<file path="src/rtl/circl_raster.sv">
// Raster-side consumer of the circle half-width LUT: beam counters, LUT addressing and per-pixel
// "inside circle" flag. Define CIRCL_RING_EN for outline (ring) drawing instead of a filled disc.
module circl_raster #(
    parameter int HCW  = 9,
    parameter int VCW  = 9,
    parameter int RMAX = 29
) (
    input  logic           fclk,
    input  logic           rst_n,
    input  logic           pix_stb,
    input  logic           line_start,
    input  logic           frame_start,
    input  logic [HCW-1:0] pos_x,
    input  logic [VCW-1:0] pos_y,
    input  logic           pos_we,
    output logic [4:0]     lut_addr,
    input  logic [4:0]     lut_data,
    output logic           pixel_on
);

    localparam logic [1:0] S_IDLE  = 2'd0;
    localparam logic [1:0] S_SETUP = 2'd1;
    localparam logic [1:0] S_LATCH = 2'd2;
    localparam logic [1:0] S_RUN   = 2'd3;

    localparam logic [4:0]     ADDR_TOP = 5'(RMAX + 1);
    localparam logic [VCW-1:0] DY_MAX   = VCW'(RMAX);

    logic [1:0]     state;
    logic [HCW-1:0] hcnt;
    logic [VCW-1:0] vcnt;
    logic [HCW-1:0] cx, pend_x;
    logic [VCW-1:0] cy, pend_y;
    logic [4:0]     hw;
    logic           row_act;
    logic           dy_ok_q;
    logic           row_edge;

    function automatic logic [HCW-1:0] sat_inc(input logic [HCW-1:0] v);
        return (v == '1) ? v : v + HCW'(1);
    endfunction

    function automatic logic [HCW-1:0] absdiff_h(input logic [HCW-1:0] a, input logic [HCW-1:0] b);
        return (a >= b) ? a - b : b - a;
    endfunction

    function automatic logic [VCW-1:0] absdiff_v(input logic [VCW-1:0] a, input logic [VCW-1:0] b);
        return (a >= b) ? a - b : b - a;
    endfunction

    // Line setup: the centre loaded at frame_start is already visible to a coincident line_start.
    logic [VCW-1:0] vcnt_nxt, cy_nxt, dy_nxt;
    logic [HCW-1:0] cx_nxt;
    logic           dy_ok_nxt;

    always_comb begin
        vcnt_nxt  = frame_start ? '0 : vcnt + VCW'(1);
        cx_nxt    = pos_we ? pos_x : pend_x;
        cy_nxt    = frame_start ? (pos_we ? pos_y : pend_y) : cy;
        dy_nxt    = absdiff_v(vcnt_nxt, cy_nxt);
        dy_ok_nxt = (dy_nxt <= DY_MAX);
    end

    // Pixel evaluation on the pre-increment horizontal count.
    logic [HCW-1:0] dx, hw_x;
    logic [HCW:0]   dx_p1;
    logic           hit;

    always_comb begin
        dx    = absdiff_h(hcnt, cx);
        hw_x  = HCW'(hw);
        dx_p1 = {1'b0, dx} + (HCW+1)'(1);
`ifdef CIRCL_RING_EN
        hit   = (dx == hw_x) || (dx_p1 == {1'b0, hw_x}) || (row_edge && (dx <= hw_x));
`else
        hit   = (dx <= hw_x);
`endif
    end

    always_ff @(posedge fclk or negedge rst_n) begin
        if (!rst_n) begin
            state    <= S_IDLE;
            hcnt     <= '0;
            vcnt     <= '1;
            cx       <= '0;
            cy       <= '0;
            pend_x   <= '0;
            pend_y   <= '0;
            hw       <= '0;
            row_act  <= 1'b0;
            dy_ok_q  <= 1'b0;
            row_edge <= 1'b0;
            lut_addr <= '0;
            pixel_on <= 1'b0;
        end else begin
            if (pos_we) begin
                pend_x <= pos_x;
                pend_y <= pos_y;
            end
            if (frame_start) begin
                cx <= cx_nxt;
                cy <= cy_nxt;
            end

            if (line_start)
                vcnt <= vcnt_nxt;
            else if (frame_start)
                vcnt <= '1;

            if (line_start)
                hcnt <= '0;
            else if (pix_stb)
                hcnt <= sat_inc(hcnt);

            if (line_start) begin
                state    <= S_SETUP;
                row_act  <= 1'b0;
                pixel_on <= 1'b0;
                dy_ok_q  <= dy_ok_nxt;
                row_edge <= (dy_nxt == DY_MAX);
                lut_addr <= dy_ok_nxt ? ADDR_TOP - dy_nxt[4:0] : 5'd0;
            end else begin
                if (pix_stb)
                    pixel_on <= row_act && (state == S_RUN) && hit;
                case (state)
                    S_SETUP: begin
                        hw      <= lut_data;
                        row_act <= dy_ok_q;
                        state   <= S_LATCH;
                    end
                    S_LATCH: state <= S_RUN;
                    S_RUN:   if (hcnt == '1) state <= S_IDLE;
                    default: state <= S_IDLE;
                endcase
            end
        end
    end

endmodule

</file>
<file path="config.mk">
export PLATFORM = asap7
export DESIGN_NAME = circl_raster
export DESIGN_NICKNAME = d
export VERILOG_FILES = /design/src/rtl/circl_raster.sv
export SDC_FILE = /design/constraint.sdc
export NUM_CORES = 1
export LEC_CHECK = 0
export ABC_AREA = 1
export CAP_MARGIN = 5
export CORE_ASPECT_RATIO = 1.5
export CORE_MARGIN = 1
export CORE_UTILIZATION = 45
export CORNER = TC
export CTS_BUF_LIST = BUFx8_ASAP7_75t_R
export CTS_CLUSTER_DIAMETER = 15
export CTS_CLUSTER_SIZE = 16
export DETAILED_ROUTE_END_ITERATION = 6
export DONT_BUFFER_PORTS = 1
export PLACE_DENSITY = 0.6
export SETUP_SLACK_MARGIN = 50.0
export SYNTH_ARGS = -nofsm -noshare
export SYNTH_HDL_FRONTEND = slang
export SYNTH_SLANG_ARGS = --single-unit
</file>
<file path="constraint.sdc">
# times in ps, capacitances in fF
create_clock -name fclk -period 693 [get_ports fclk]
set_input_delay 69.3 -clock fclk [delete_from_list [all_inputs] [get_ports fclk]]
set_output_delay 69.3 -clock fclk [all_outputs]
set_load 3 [all_outputs]
</file>
After elaboration in Yosys (flattened, before gate mapping). Cells that the tools add are included.

Flip-flop bits (word level): 69. Output and inout port bits: 6. Logic and storage cells: 56.

Add/sub/neg operators: 7. Order comparisons: 4. Equal/unequal tests: 6. Mux-type cells: 19. Bitwise logic cells: 1. Reductions and logical operators: 7.

Operators by type and width (number): $mux W9 (11); $sub A9 B9 Y9 (4); $add A9 B1 Y9 const B (2); $ge A9 B9 Y1 (2); $eq A9 B9 Y1 const B (1); $le A9 B5 Y1 (1); $le A9 B5 Y1 const B (1); $pmux W2 S3 (1); $reduce_bool A2 Y1 (3); $mux W5 (1); $sub A5 B5 Y5 const A (1); $eq A2 B2 Y1 const B (2); $mux W1 (4); $mux W2 (2); $reduce_and A2 Y1 (2); $ne A3 B3 Y1 const B (1); $eq A2 B1 Y1 const B (1); $logic_and A1 B1 Y1 (2); $ne A2 B2 Y1 const B (1); $not A1 Y1 (1).

Longest topological paths before layout. Gate-level depths: netlist of the first run.

Depth in word-level cells: 6. Gate-level depth with buffers: 20. Mapped depth without buffers: 19.

Least setup slack after synthesis of the first run. No wires, ideal clock.

Kind: input to register. Start: input port frame_start. End: register lut_addr[0]. Library setup time: 25.3 ps. Arrival: 471.2 ps. Required time: 667.7 ps. Setup slack: 196.4 ps. Stages: 20. Buffers on the path: 1. Path through: BUFx16f > INVx2 > AOI211x1 > INVx1 > NAND2x1 > INVx1 > FAx1 > INVx1 > FAx1 > INVx1 > NAND2x1 > OAI21x1 > AOI21x1 > XOR2x2 > NOR2x1 > NOR2x1 > NAND2x1 > NOR2x1 > NAND3x2 > OAI21x1.

Cells in the longest elaborated chain, start to end: 5. Elaborated cells on any way between the ends: 9. Those cells by class: add/sub (3); order compare (2); mux (4).

Ends and longest elaborated chain: start, declared (RTL line 12) `input logic frame_start,`; $mux W9 * (RTL line 59) `cy_nxt = frame_start ? (pos_we ? pos_y : pend_y) : cy;`; net cy_nxt[1] (RTL line 52) `logic [VCW-1:0] vcnt_nxt, cy_nxt, dy_nxt;`; $sub A9 B9 Y9 / $ge A9 B9 Y1 (equally long branches) (RTL line 48) `return (a >= b) ? a - b : b - a;`; $mux W9 * (RTL line 48); $le A9 B5 Y1 / $sub A5 B5 Y5 (equally long branches) (RTL line 61, 121); $mux W5 * (RTL line 121) `lut_addr <= dy_ok_nxt ? ADDR_TOP - dy_nxt[4:0] : 5'd0;`; end signal, assigned (RTL line 121); end, declared (RTL line 16) `output logic [4:0] lut_addr,`.

The timed path passes the listed nets; every way through them passes the cells marked *. A chain may end at the register's enable or synchronous reset.

Worst setup path in the final report of the first run.
Start: register hcnt[4]. End: register pixel_on.

Cells in the longest elaborated chain, start to end: 6. Elaborated cells on any way between the ends: 8. Those cells by class: add/sub (2); order compare (2); mux (3); reduce/logical (1).

Ends and longest elaborated chain: start, declared (RTL line 30) `logic [HCW-1:0] hcnt;`; start signal, assigned (RTL line 113) `hcnt <= sat_inc(hcnt);`; $sub A9 B9 Y9 / $ge A9 B9 Y1 (equally long branches) (RTL line 44) `return (a >= b) ? a - b : b - a;`; $mux W9 * (RTL line 44); $le A9 B5 Y1 * (RTL line 76) `hit = (dx <= hw_x);`; $logic_and A1 B1 Y1 * (RTL line 124) `pixel_on <= row_act && (state == S_RUN) && hit;`; $mux W1 * (RTL line 123) `if (pix_stb)`; $mux W1 * (RTL line 115) `if (line_start) begin`; end signal, assigned (RTL line 124); end, declared (RTL line 18) `output logic pixel_on`.

Every way passes the cells marked *; elsewhere a longest branch is shown, timed or not. The select of a mux whose other input is x is not followed.

==> results.md, run 1 <==
- Outcome: finished clean
- Arr. time, crit path: 578 ps
- CP top delay family: simple AND/OR/NAND/NOR gates
- Cell variety after synth: 37
- Syn_area_per_cell: between 0.1 and 0.15 sq um
- Worst skew pair latency: 56 ps
- Via Count: between 5k and 6k
- Final setup viols: 0
- Die area: 248 sq um
- Clock Path Buffers: 2
- DIE WIDTH: between 10 and 15 um
- Post-CTS Setup Inserts: 0
- Synth Register Bits: between 60 and 70
- PwrDens: 4550 nW/um^2
- Routed WL: around 1600 um
- Mapped Area: ~85 sq um
- Combinational share of power: 0.486
- HPWL Detailed: about 1300 um
- Placed cell count: 858
- Relative slew slack: 0.387
- Sw frac: 0.447
- Filler cells: around 1.1k
- DP Area: between 80 and 90 sq um
- H-Tree Level Count: 3
- Crit path buffers/inverters: 4
- Number of remaining DRC errors: 0
- WS Path Type: reg2reg
- Synth warn: 1
- Final Wtd Congestion: 0.530
- Mapped Cells: 682
- CTS Sinks: 69
- Hold-critical path depth: 1
- Number of global-route vias before repair: 5489
- Hold Vio Cnt, Final: 0
- Pin count of the biggest net entering global routing: 67
- Final nets: 781
- CP peak stage delay: approximately 67 ps
- Share of layout cells above drive strength 1: 0.125
- Worst Clk Skew: 4.60 ps
- Via density: 6.30
- R2R Path Start: hcnt[4]
- Non-filler cells, final: 876
- Area grow syn2layout: 8.57%
- Worst hold slack: 7.98 ps
- Unrepaired setup endpoints after global routing: no
- Post-DR wirelength/cell: 1.85 um
- Final period util: 0.782
- Hold EP: state[1]
- Clock power share: 0.239
- Starting Density: 0.462
- Leak pwr: 56.8 nW
- Flop2flop setup slack: 151 ps
- Clock-pin slew on the worst setup and hold paths: 16 ps
- WP data required: 729 ps
- Root Driver: BUFx8
- R2R Path End: pixel_on
- Max rail drop VDD: roughly 2300 uV
- TritonCTS Buffers: 9
- Starting DRT DRC Count: 122
- Hold Path Origin: line_start
- Max Freq: 1840 MHz
- Seq pwr share: 0.276
- Fin Setup TNS: 0 ps
- Design Area, Final: between 90 and 100 sq um
- Slew Viols, Final: 0
- Die height: 18.8 um
- Overflow after GRT: 0
- Crit path time final: roughly 540 ps
- Hold Path Class: in2reg
- Switch Pwr: 0.187 mW
- DRT Pass-1 Iters: 3
- Power after layout: 0.417 mW
- R2R cell count: 18
- Worst Setup End Kind: flip-flop
- Slowest cell on the critical path: NAND2x1
- Worst Setup Start Kind: flip-flop
- Worst Max-Slew Pin Slew: 196 ps
- Critical Path Fanout Max: 11
- Total GRT Usage: 0.0842
- Num rows: 61
- Core area: approximately 180 sq um
- First-pass GRT wire length: 2650 um
- Io pins: 35
- Max_cap viols: 0
- Cells along the critical path: INVx1 > NOR2x1 > NOR2x1 > INVx1 > NOR2x1 > AND2x2 > NAND2x1 > AOI21x1 > INVx1 > NAND2x1 > INVx1 > NAND2x1 > AOI21x1 > OAI21x1 > AOI21x1 > NAND2x1 > NOR2x1 > OAI21x1
- Sequential-to-total area share from yosys stat: 0.309
- CTS tree: built
- I/O Buffers: 0
- Antenna viol nets, final: 0
- Pint: 0.231 mW
- N_diodes: 0
cells in the final DEF (no fill, tap or decap), drive strengths merged, types with 18 or more instances in the layout:
| cell | n |
|---|---|
| NAND3 | 18 |
| NAND2 | 101 |
| AOI21 | 63 |
| OAI21 | 60 |
| DFFASRHQN | 69 |
| INV | 120 |
| XOR2 | 22 |
| TIEHI | 69 |
| AO21 | 58 |
| NOR2 | 91 |
per-layer routing:
layer	GRT usage	wire length (um)	up-vias
M1	-	-	2237
M2	0.142	484	3083
M3	0.220	1020	156
M4	0.0119	49	47
M5	0.0290	66	0
M6	0	0	0
M7	0	0	-
through the flow:
step / util / setup WS, ps
after floorplan: - / 196
after global placement: 0.487 / 161
after detailed placement: 0.487 / 154
after CTS: 0.501 / 153
after global routing: 0.501 / 122
final: 0.501 / 151
power groups by stage:
stage | registers (mW) | clock network, mW | logic, mW
detailed placement | 0.117 | 0 | 0.200
floorplan | 0.116 | 0 | 0.189
global placement | 0.117 | 0 | 0.199
finish | 0.115 | 0.0996 | 0.203
CTS | 0.115 | 0.102 | 0.204
global route | 0.116 | 0.105 | 0.214
cell usage after synthesis:
library cell  count  area, sq um
AO21x1           57         4.99
OR2x4             1        0.117
XOR2x2           22         3.53
OR2x2             2        0.175
INVx2             3        0.175
NAND2x1          98         8.57
NOR3x1            6        0.962
INVx1           109         4.77
OR3x1             2        0.175
OA211x2           3        0.350
BUFx2             8        0.583
AO32x1            1        0.117
TIEHIx1           1       0.0437
INVx4             1       0.0875
OA21x2           13         1.33
AND2x2           16         1.40
BUFx3             1       0.0875
BUFx16f           3        0.962
AND3x1           12         1.05
XNOR2x2           3        0.481
NAND2x2           3        0.437
INVx3             1       0.0729
AOI211x1          3        0.525
OR5x1             1        0.117
OAI21x1          60         7.00
AO21x2            1        0.102
AND4x1            1        0.102
OA22x2            3        0.437
AOI21x1          63         7.35
FAx1              3        0.612
AOI22x1           1        0.146
BUFx6f            2        0.292
NOR2x1           88         7.70
NAND3x2           2        0.583
DFFASRHQNx1      69         26.2
NAND3x1          16         2.57
NOR2x2            3        0.437
layout make-up:
type / count / area, sq um / share of cell area
Inverter: 114 / 5.10 / 0.0556
Multi-Input combinational cell: 484 / 51.4 / 0.559
Sequential cell: 69 / 26.2 / 0.285
Clock inverter: 7 / 0.816 / 0.00889
Clock buffer: 9 / 1.57 / 0.0171
Tie cell: 69 / 3.02 / 0.0329
Tap cell: 122 / 3.56 / 0.0387
Timing Repair Buffer: 2 / 0.248 / 0.00270
cell families after synthesis:
family                     count (synthesis)  synth area share
buffers and inverters                    128            0.0831
xor gates and xnor gates                  25            0.0474
AOI/OAI and AO/OA                        205             0.264
and+or+nand+nor                          251             0.288
adders and majority gates                  3           0.00724
DFF                                       69             0.309
other                                      1          0.000517
flip-flops by register name, indices dropped and copies added, names as in the netlist, 5 cells and up:
name / cells
hw: 5
hcnt: 9
cx: 9
lut_addr: 5
vcnt: 9
pend_x: 9
pend_y: 9
cy: 9
worst max-delay path by stage:
stage,startpoint,endpoint,cells after the start
floorplan,frame_start,lut_addr[0],20
global placement,frame_start,lut_addr[0],19
detailed placement,hcnt[4],pixel_on,18
CTS,hcnt[4],pixel_on,18
global route,hcnt[2],pixel_on,19
finish,hcnt[4],pixel_on,18
timing repair:
| action | in CTS | in global routing |
|---|---|---|
| hold endpoints to repair | 66 | 0 |
| hold buffers | 2 | 0 |
| endpoints found under the setup margin | 0 | 0 |
No activity file was read; power rests on OpenSTA's default activity.
==> run 2, diff against run 1 <==
==> constraint.sdc (replaced) <==
# times in ps, capacitances in fF
create_clock -name fclk -period 560 [get_ports fclk]
set_input_delay 56 -clock fclk [delete_from_list [all_inputs] [get_ports fclk]]
set_output_delay 56 -clock fclk [all_outputs]
set_load 3 [all_outputs]
==> run 2 against run 1 <==
  * Combinational power up 29%
  * Setup slack worse by 80 ps
  * Sequential share of layout area down 0.50 points
  * Count of clock-buffer cells in the layout up 1
  * Via count up 1.4%
  * Final area up 1.8%
  * Non-clock buffer count up 13
  * Die area unchanged
  * Final cell count up 1.5%
  * Fmax up 11%
  * Total power up 27%
  * Register-to-register slack worse by 80 ps
  * Largest power group unchanged
  * Highest routed layer unchanged
==> results.md, run 2 (synthesized netlist as in run 1, its figures left out) <==
- Outcome: finished clean (unchanged)
- Number of global-route vias before repair: 5491 (was 5489)
- Hold Vio Cnt, Final: 0 (unchanged)
- Core area: 183 sq um (unchanged)
- Slowest cell on the critical path: DFFASRHQNx1 (was NAND2x1)
- Power after layout: 0.531 mW (was 0.417 mW)
- Starting DRT DRC Count: 102 (was 122)
- WS Path Type: reg2reg (unchanged)
- Pint: 0.297 mW (was 0.231 mW)
- Hold Path Class: in2reg (unchanged)
- Max_cap viols: 0 (unchanged)
- Unrepaired setup endpoints after global routing: no (unchanged)
- Final setup viols: 0 (unchanged)
- Cells along the critical path: NOR2x2 > NAND2x2 > NOR2x2 > AOI21x1 > NAND2x1 > XOR2x2 > OAI21x1 > OAI21x1 > AOI21x1 > BUFx6f > NAND2x1 > AOI21x1 > NAND2x1 > XOR2x2 > OAI21x1 (was INVx1 > NOR2x1 > NOR2x1 > INVx1 > NOR2x1 > AND2x2 > NAND2x1 > AOI21x1 > INVx1 > NAND2x1 > INVx1 > NAND2x1 > AOI21x1 > OAI21x1 > AOI21x1 > NAND2x1 > NOR2x1 > OAI21x1)
- Clock power share: 0.238 (was 0.239)
- Max Freq: 2040 MHz (was 1840 MHz)
- Combinational share of power: 0.494 (was 0.486)
- Max rail drop VDD: 2920 uV (was 2300 uV)
- N_diodes: 0 (unchanged)
- Area grow syn2layout: 10.5% (was 8.57%)
- H-Tree Level Count: 3 (unchanged)
- Final nets: 794 (was 781)
- Design Area, Final: 93.5 sq um (was 91.8 sq um)
- HPWL Detailed: 1310 um (was 1280 um)
- Pin count of the biggest net entering global routing: 70 (was 67)
- Worst Max-Slew Pin Slew: 185 ps (was 196 ps)
- Antenna viol nets, final: 0 (unchanged)
- DRT Pass-1 Iters: 4 (was 3)
- Leak pwr: 59.0 nW (was 56.8 nW)
- Num rows: 61 (unchanged)
- Worst skew pair latency: 55 ps (was 56 ps)
- Fin worst setup slack: 70.4 ps (was 151 ps)
- Die height: 18.8 um (unchanged)
- CP peak stage delay: 70 ps (was 67 ps)
- Final period util: 0.874 (was 0.782)
- Die area: 248 sq um (unchanged)
- DP Area: 89.5 sq um (was 89.2 sq um)
- PwrDens: 5680 nW/um^2 (was 4550 nW/um^2)
- DIE WIDTH: 13.2 um (unchanged)
- Via Count: 5600 (was 5523)
- Clock-pin slew on the worst setup and hold paths: 17 ps (was 16 ps)
- Total GRT Usage: 0.0841 (was 0.0842)
- Slew Viols, Final: 0 (unchanged)
- Final Wtd Congestion: 0.541 (was 0.530)
- Clock Path Buffers: 2 (unchanged)
- Worst Clk Skew: 3.66 ps (was 4.60 ps)
- Pre-CTS setup slack: 53.1 ps (was 154 ps)
- Seq pwr share: 0.268 (was 0.276)
- WL M3: 1020 um (about the same)
- Share of layout cells above drive strength 1: 0.146 (was 0.125)
- Routed WL: 1640 um (was 1620 um)
- Relative slew slack: 0.421 (was 0.387)
- CTS tree: built (unchanged)
- Worst Setup Start Kind: flip-flop (unchanged)
- Arr. time, crit path: 525 ps (was 578 ps)
- M4 WL post-DR: 51 um (was 49 um)
- CTS Sinks: 69 (unchanged)
- Root Driver: BUFx8 (unchanged)
- Most frequent cells in the layout: INVx1, NAND2x1, NOR2x1, DFFASRHQNx1, TIEHIx1 (unchanged)
- Most common cell after layout, fill and taps aside: INVx1 (unchanged)
- WP data required: 595 ps (was 729 ps)
- Crit path time final: 490 ps (was 542 ps)
- Io pins: 35 (unchanged)
- Overflow after GRT: 0 (unchanged)
- Worst Setup End Kind: flip-flop (unchanged)
- Filler cells: 1010 (was 1053)
- TritonCTS Buffers: 9 (unchanged)
- Fin Setup TNS: 0 ps (unchanged)
- Starting Density: 0.462 (unchanged)
- Via density: 6.30 (about the same)
- I/O Buffers: 0 (unchanged)
- Sw frac: 0.441 (was 0.447)
- First-pass GRT wire length: 2650 um (about the same)
- Critical Path Fanout Max: 7 (was 11)
- Switch Pwr: 0.234 mW (was 0.187 mW)
- Number of remaining DRC errors: 0 (unchanged)
- WL M2: 489 um (was 484 um)
- Post-DR wirelength/cell: 1.84 um (was 1.85 um)
[run 2: cell count changes in the layout (fill, tap and decap cells not counted), sizes merged]
cell and delta:
BUF +14, INV -1
[run 2: layout make-up]
class	instances	area, sq um	share of cell area
Tap cell	122	3.56	0.0381
Timing Repair Buffer	15	1.52	0.0162
Inverter	114	5.12	0.0547
Multi-Input combinational cell	484	51.6	0.552
Tie cell	69	3.02	0.0323
Clock buffer	10	1.75	0.0187
Clock inverter	6	0.758	0.00811
Sequential cell	69	26.2	0.280
[run 2: final timing paths]
path | startpoint | to | slack (ps) | depth (start not counted)
worst max-delay path | vcnt[0] | lut_addr[3] | 70 | 15
min in group asynchronous | rst_n | cy[8] | 9 | 1
max in group asynchronous | rst_n | vcnt[0] | 475 | 1
worst min register to register | pend_y[4] | pend_y[4] | 56 | 1
worst min-delay path | lut_data[3] | hw[3] | 4 | 1
worst max register to register | vcnt[0] | lut_addr[3] | 70 | 15
[run 2: what timing repair did]
| item | in CTS | in global routing |
|---|---|---|
| hold buffers | 4 | 1 |
| hold endpoints to repair | 75 | 1 |
| setup endpoints to repair | 0 | 7 |
| setup buffers | 0 | 6 |
[run 2: critical path: cells and delay by family, from the launching register on]
kind                   cells  cell delay (ps)
buffers and inverters      1               24
flip-flops                 1               70
AND/OR/NAND/NOR            6              154
XOR/XNOR                   2               78
AO/OA/AOI/OAI              6              137
[run 2: stage by stage]
step	std cells	hold WS, ps	utilization
2_1_floorplan	750	29.3	-
3_3_place_gp	862	37.4	0.489
3_5_place_dp	862	37.1	0.489
4_1_cts	882	0.854	0.505
5_1_grt	889	1.73	0.510
6_report	889	4.27	0.510
[run 2: power groups by stage]
| stage | registers, mW | clock network [mW] | logic (mW) |
|---|---|---|---|
| finish | 0.143 | 0.127 | 0.262 |
| global route | 0.144 | 0.133 | 0.276 |
| CTS | 0.143 | 0.129 | 0.255 |
| detailed placement | 0.145 | 0 | 0.251 |
| global placement | 0.145 | 0 | 0.248 |
| floorplan | 0.143 | 0 | 0.234 |
[run 2: routing by layer]
layer | up-vias | share of wire | global-route usage
M4 | 61 | 0.031 | 0.0129
M7 | - | 0 | 0
M6 | 0 | 0 | 0
M2 | 3121 | 0.30 | 0.142
M1 | 2263 | - | -
M3 | 155 | 0.62 | 0.215
M5 | 0 | 0.050 | 0.0345
==> run 3, diff against run 2 <==
--- a/config.mk
+++ b/config.mk
@@ -5,18 +5,17 @@
 export SDC_FILE = /design/constraint.sdc
 export NUM_CORES = 1
 export LEC_CHECK = 0
-export ABC_AREA = 1
 export CAP_MARGIN = 5
 export CORE_ASPECT_RATIO = 1.5
 export CORE_MARGIN = 1
-export CORE_UTILIZATION = 45
+export CORE_UTILIZATION = 35
 export CORNER = TC
 export CTS_BUF_LIST = BUFx8_ASAP7_75t_R
 export CTS_CLUSTER_DIAMETER = 15
 export CTS_CLUSTER_SIZE = 16
 export DETAILED_ROUTE_END_ITERATION = 6
 export DONT_BUFFER_PORTS = 1
-export PLACE_DENSITY = 0.6
+export PLACE_DENSITY = 0.49
 export SETUP_SLACK_MARGIN = 50.0
 export SYNTH_ARGS = -nofsm -noshare
 export SYNTH_HDL_FRONTEND = slang
==> run 3 against run 2 <==
  * Sequential power grew 3%
  * First-iteration DRC count fell by 0.98%
  * Hold slack gained 1.7 ps
  * Clock skew is 0.99 ps lower
  * Count of clock-buffer cells in the layout increased by 2
  * Final area fell by 6.5%
  * Largest power group unchanged
==> results.md, run 3 <==
- Count leader, synth: DFFASRHQNx1 (was INVx1)
- Clock Path Buffers: 2 (unchanged)
- Number of global-route vias before repair: 4935 (was 5491)
- WP data required: 594 ps (was 595 ps)
- Num rows: 67 (was 61)
- Hold Path Origin: lut_data[1] (was lut_data[3])
- Ranking of synthesized cells by area: DFFASRHQNx1, NAND2x1, XNOR2x2 (was DFFASRHQNx1, NAND2x1, NOR2x1)
- Compound-Gate Fraction of Synth Area: 0.215 (was 0.264)
- Syn_area_per_cell: 0.138 sq um (was 0.124 sq um)
- Outcome: finished clean (unchanged)
- Worst Setup Start Kind: flip-flop (unchanged)
- Area share of the largest cell type after synthesis: 0.339 (was 0.309)
- R2R Path Start: vcnt[0] (unchanged)
- Arr. time, crit path: 544 ps (was 525 ps)
- Max rail drop VDD: 1280 uV (was 2920 uV)
- GR peak layer: M3 (unchanged)
- WS Path Type: reg2reg (unchanged)
- I/O Buffers: 0 (unchanged)
- Flop2flop setup slack: 51 ps (was 70 ps)
- Synth warn: 1 (unchanged)
- Antenna viol nets, final: 0 (unchanged)
- Fin Setup TNS: 0 ps (unchanged)
- Power after layout: 0.495 mW (was 0.531 mW)
- H-Tree Level Count: 3 (unchanged)
- Die height: 20.2 um (was 18.8 um)
- Async SR Flop Fraction: 1.00 (unchanged)
- Max_cap viols: 0 (unchanged)
- Slew Viols, Final: 0 (unchanged)
- Max Freq: 1960 MHz (was 2040 MHz)
- Worst hold slack: 5.96 ps (was 4.27 ps)
- Total GRT Usage: 0.0711 (was 0.0841)
- Post-synthesis simple-gate area fraction: 0.249 (was 0.288)
- Final setup viols: 0 (unchanged)
- Xor/xnor share of the synthesized area: 0.100 (was 0.0474)
- Synth Register Bits: 69 (unchanged)
- Via Count: 5176 (was 5600)
- Unrepaired setup endpoints after global routing: yes (was no)
- Hold Path Class: in2reg (unchanged)
- Filler cells: 1141 (was 1010)
- N_diodes: 0 (unchanged)
- Crit path time final: 509 ps (was 490 ps)
- Cell variety after synth: 45 (was 37)
- Worst Setup End Kind: flip-flop (unchanged)
- First-pass GRT wire length: 2510 um (was 2650 um)
- Starting DRT DRC Count: 101 (was 102)
- Leak pwr: 59.0 nW (about the same)
- Routed WL: 1600 um (was 1640 um)
- DRT Pass-1 Iters: 2 (was 4)
- Die area: 285 sq um (was 248 sq um)
- Final period util: 0.909 (was 0.874)
- Grt M4 use: 0.0161 (was 0.0129)
- Most used DFF post-synth: DFFASRHQNx1 (unchanged)
- TritonCTS Buffers: 9 (unchanged)
- PwrDens: 5670 nW/um^2 (was 5680 nW/um^2)
- Starting Density: 0.354 (was 0.462)
- Non-filler cells, final: 781 (was 889)
- Worst skew pair latency: 55 ps (about the same)
- M2 global-route usage: 0.132 (was 0.142)
- HPWL Detailed: 1200 um (was 1310 um)
- Worst Clk Skew: 2.66 ps (was 3.66 ps)
- Largest family of logic cells by synthesized area: simple AND/OR/NAND/NOR gates (unchanged)
- Mapped Area: 77.1 sq um (was 84.6 sq um)
- M3 usage: 0.166 (was 0.215)
- Final nets: 674 (was 794)
- Pin count of the biggest net entering global routing: 70 (unchanged)
- Hold Vio Cnt, Final: 0 (unchanged)
- Io pins: 35 (unchanged)
- Relative slew slack: 0.432 (was 0.421)
- CTS tree: built (unchanged)
- DIE WIDTH: 14.1 um (was 13.2 um)
- Placed cell count: 740 (was 862)
- Share of layout cells above drive strength 1: 0.345 (was 0.146)
- Number of remaining DRC errors: 0 (unchanged)
- Worst setup startpoint: vcnt[0] (unchanged)
- Commonest cells in the netlist: DFFASRHQNx1, NAND2x1, INVx1, NOR2x1, AO21x1 (was INVx1, NAND2x1, NOR2x1, DFFASRHQNx1, AOI21x1)
- Root Driver: BUFx8 (unchanged)
- Final Wtd Congestion: 0.560 (was 0.541)
- Post-DR wirelength/cell: 2.04 um (was 1.84 um)
- Sequential-to-total area share from yosys stat: 0.339 (was 0.309)
- Most frequent cells in the layout: DFFASRHQNx1, TIEHIx1, NAND2x1, INVx1, NOR2x1 (was INVx1, NAND2x1, NOR2x1, DFFASRHQNx1, TIEHIx1)
- Pre-CTS setup slack: 20.0 ps (was 53.1 ps)
- Post-synthesis adder-cell area fraction: 0.0337 (was 0.00724)
- Fin worst setup slack: 50.9 ps (was 70.4 ps)
- Mapped Cells: 558 (was 682)
- Overflow after GRT: 0 (unchanged)
- Worst Max-Slew Pin Slew: 182 ps (was 185 ps)
- Area grow syn2layout: 13.4% (was 10.5%)
- CTS Sinks: 69 (unchanged)
- Critical Path Fanout Max: 7 (unchanged)
- Clock-pin slew on the worst setup and hold paths: 15 ps (was 17 ps)
- Yosys top cell by area: DFFASRHQNx1 (unchanged)
- Core area: 218 sq um (was 183 sq um)
- Via density: 6.63 (was 6.30)
[run 3: cell count changes after synthesis, sizes merged, moves of 14 or more]
cell / change
OR2: +19
INV: -67
NOR2: -48
NAND3: -16
XNOR2: +24
OA21: +14
OR4: +14
NAND2: -53
OR3: +14
AO21: -22
OAI21: -47
MAJ: +15
AOI21: -50
BUF: +17
[run 3: cell type report]
cell class | count | area, sq um | area share
Inverter | 47 | 2.16 | 0.0247
Timing Repair Buffer | 36 | 3.25 | 0.0372
Tie cell | 69 | 3.02 | 0.0345
Clock buffer | 12 | 2.10 | 0.0240
Multi-Input combinational cell | 410 | 46.5 | 0.532
Tap cell | 134 | 3.91 | 0.0447
Sequential cell | 69 | 26.2 | 0.299
Clock inverter | 4 | 0.262 | 0.00300
[run 3: path summary, 6_finish.rpt]
check | end | cells after the start
worst max-delay path | lut_addr[4] | 12
min in group asynchronous | pixel_on | 1
worst max register to register | lut_addr[4] | 12
worst min register to register | dy_ok_q | 1
max in group asynchronous | vcnt[7] | 1
worst min-delay path | hw[1] | 1
[run 3: critical path, stage by stage, from the launching register on]
cell and delay, ps:
DFFASRHQNx1 66, BUFx3 26, OR4x1 50, AND2x4 27, OR3x2 45, XNOR2x1 32
OR4x1 43, AND2x2 25, OA211x2 30, OR4x1 37, OR3x1 34, AO221x2 51
OAI22x1 19
[run 3: cell families (layout without fill, tap and decap cells)]
| logic type | Yosys count | after routing |
|---|---|---|
| other cells | 1 | 69 |
| compound gates | 136 | 136 |
| xor+xnor | 48 | 48 |
| buf+inv | 78 | 99 |
| fa+ha+maj | 18 | 18 |
| simple gates | 208 | 208 |
| flops | 69 | 69 |
[run 3: power by group]
| part | switching (mW) | total [mW] | internal [mW] |
|---|---|---|---|
| clock | 0.0565 | 0.131 | 0.0745 |
| sequential | 0.0154 | 0.148 | 0.133 |
| combinational | 0.106 | 0.216 | 0.110 |
[run 3: metal layers]
metal | wire (um) | share of wire | up-vias
M5 | 68 | 0.043 | 0
M1 | - | - | 2001
M2 | 537 | 0.34 | 2985
M6 | 0 | 0 | 0
M7 | 0 | 0 | -
M4 | 66 | 0.041 | 40
M3 | 925 | 0.58 | 150
[run 3: metrics by stage]
| step | util | cell area [sq um] |
|---|---|---|
| detailed placement | 0.379 | 82.5 |
| global route | 0.401 | 87.4 |
| floorplan | - | 80.4 |
| CTS | 0.398 | 86.7 |
| global placement | 0.379 | 82.5 |
| finish | 0.401 | 87.4 |
[run 3: what timing repair did]
item | CTS | global route
hold buffers | 12 | 0
endpoints found under the hold margin | 85 | 0
gates cloned | 0 | 0
setup buffers | 6 | 7
setup endpoints to repair | 6 | 6
pin swaps | 6 | 10
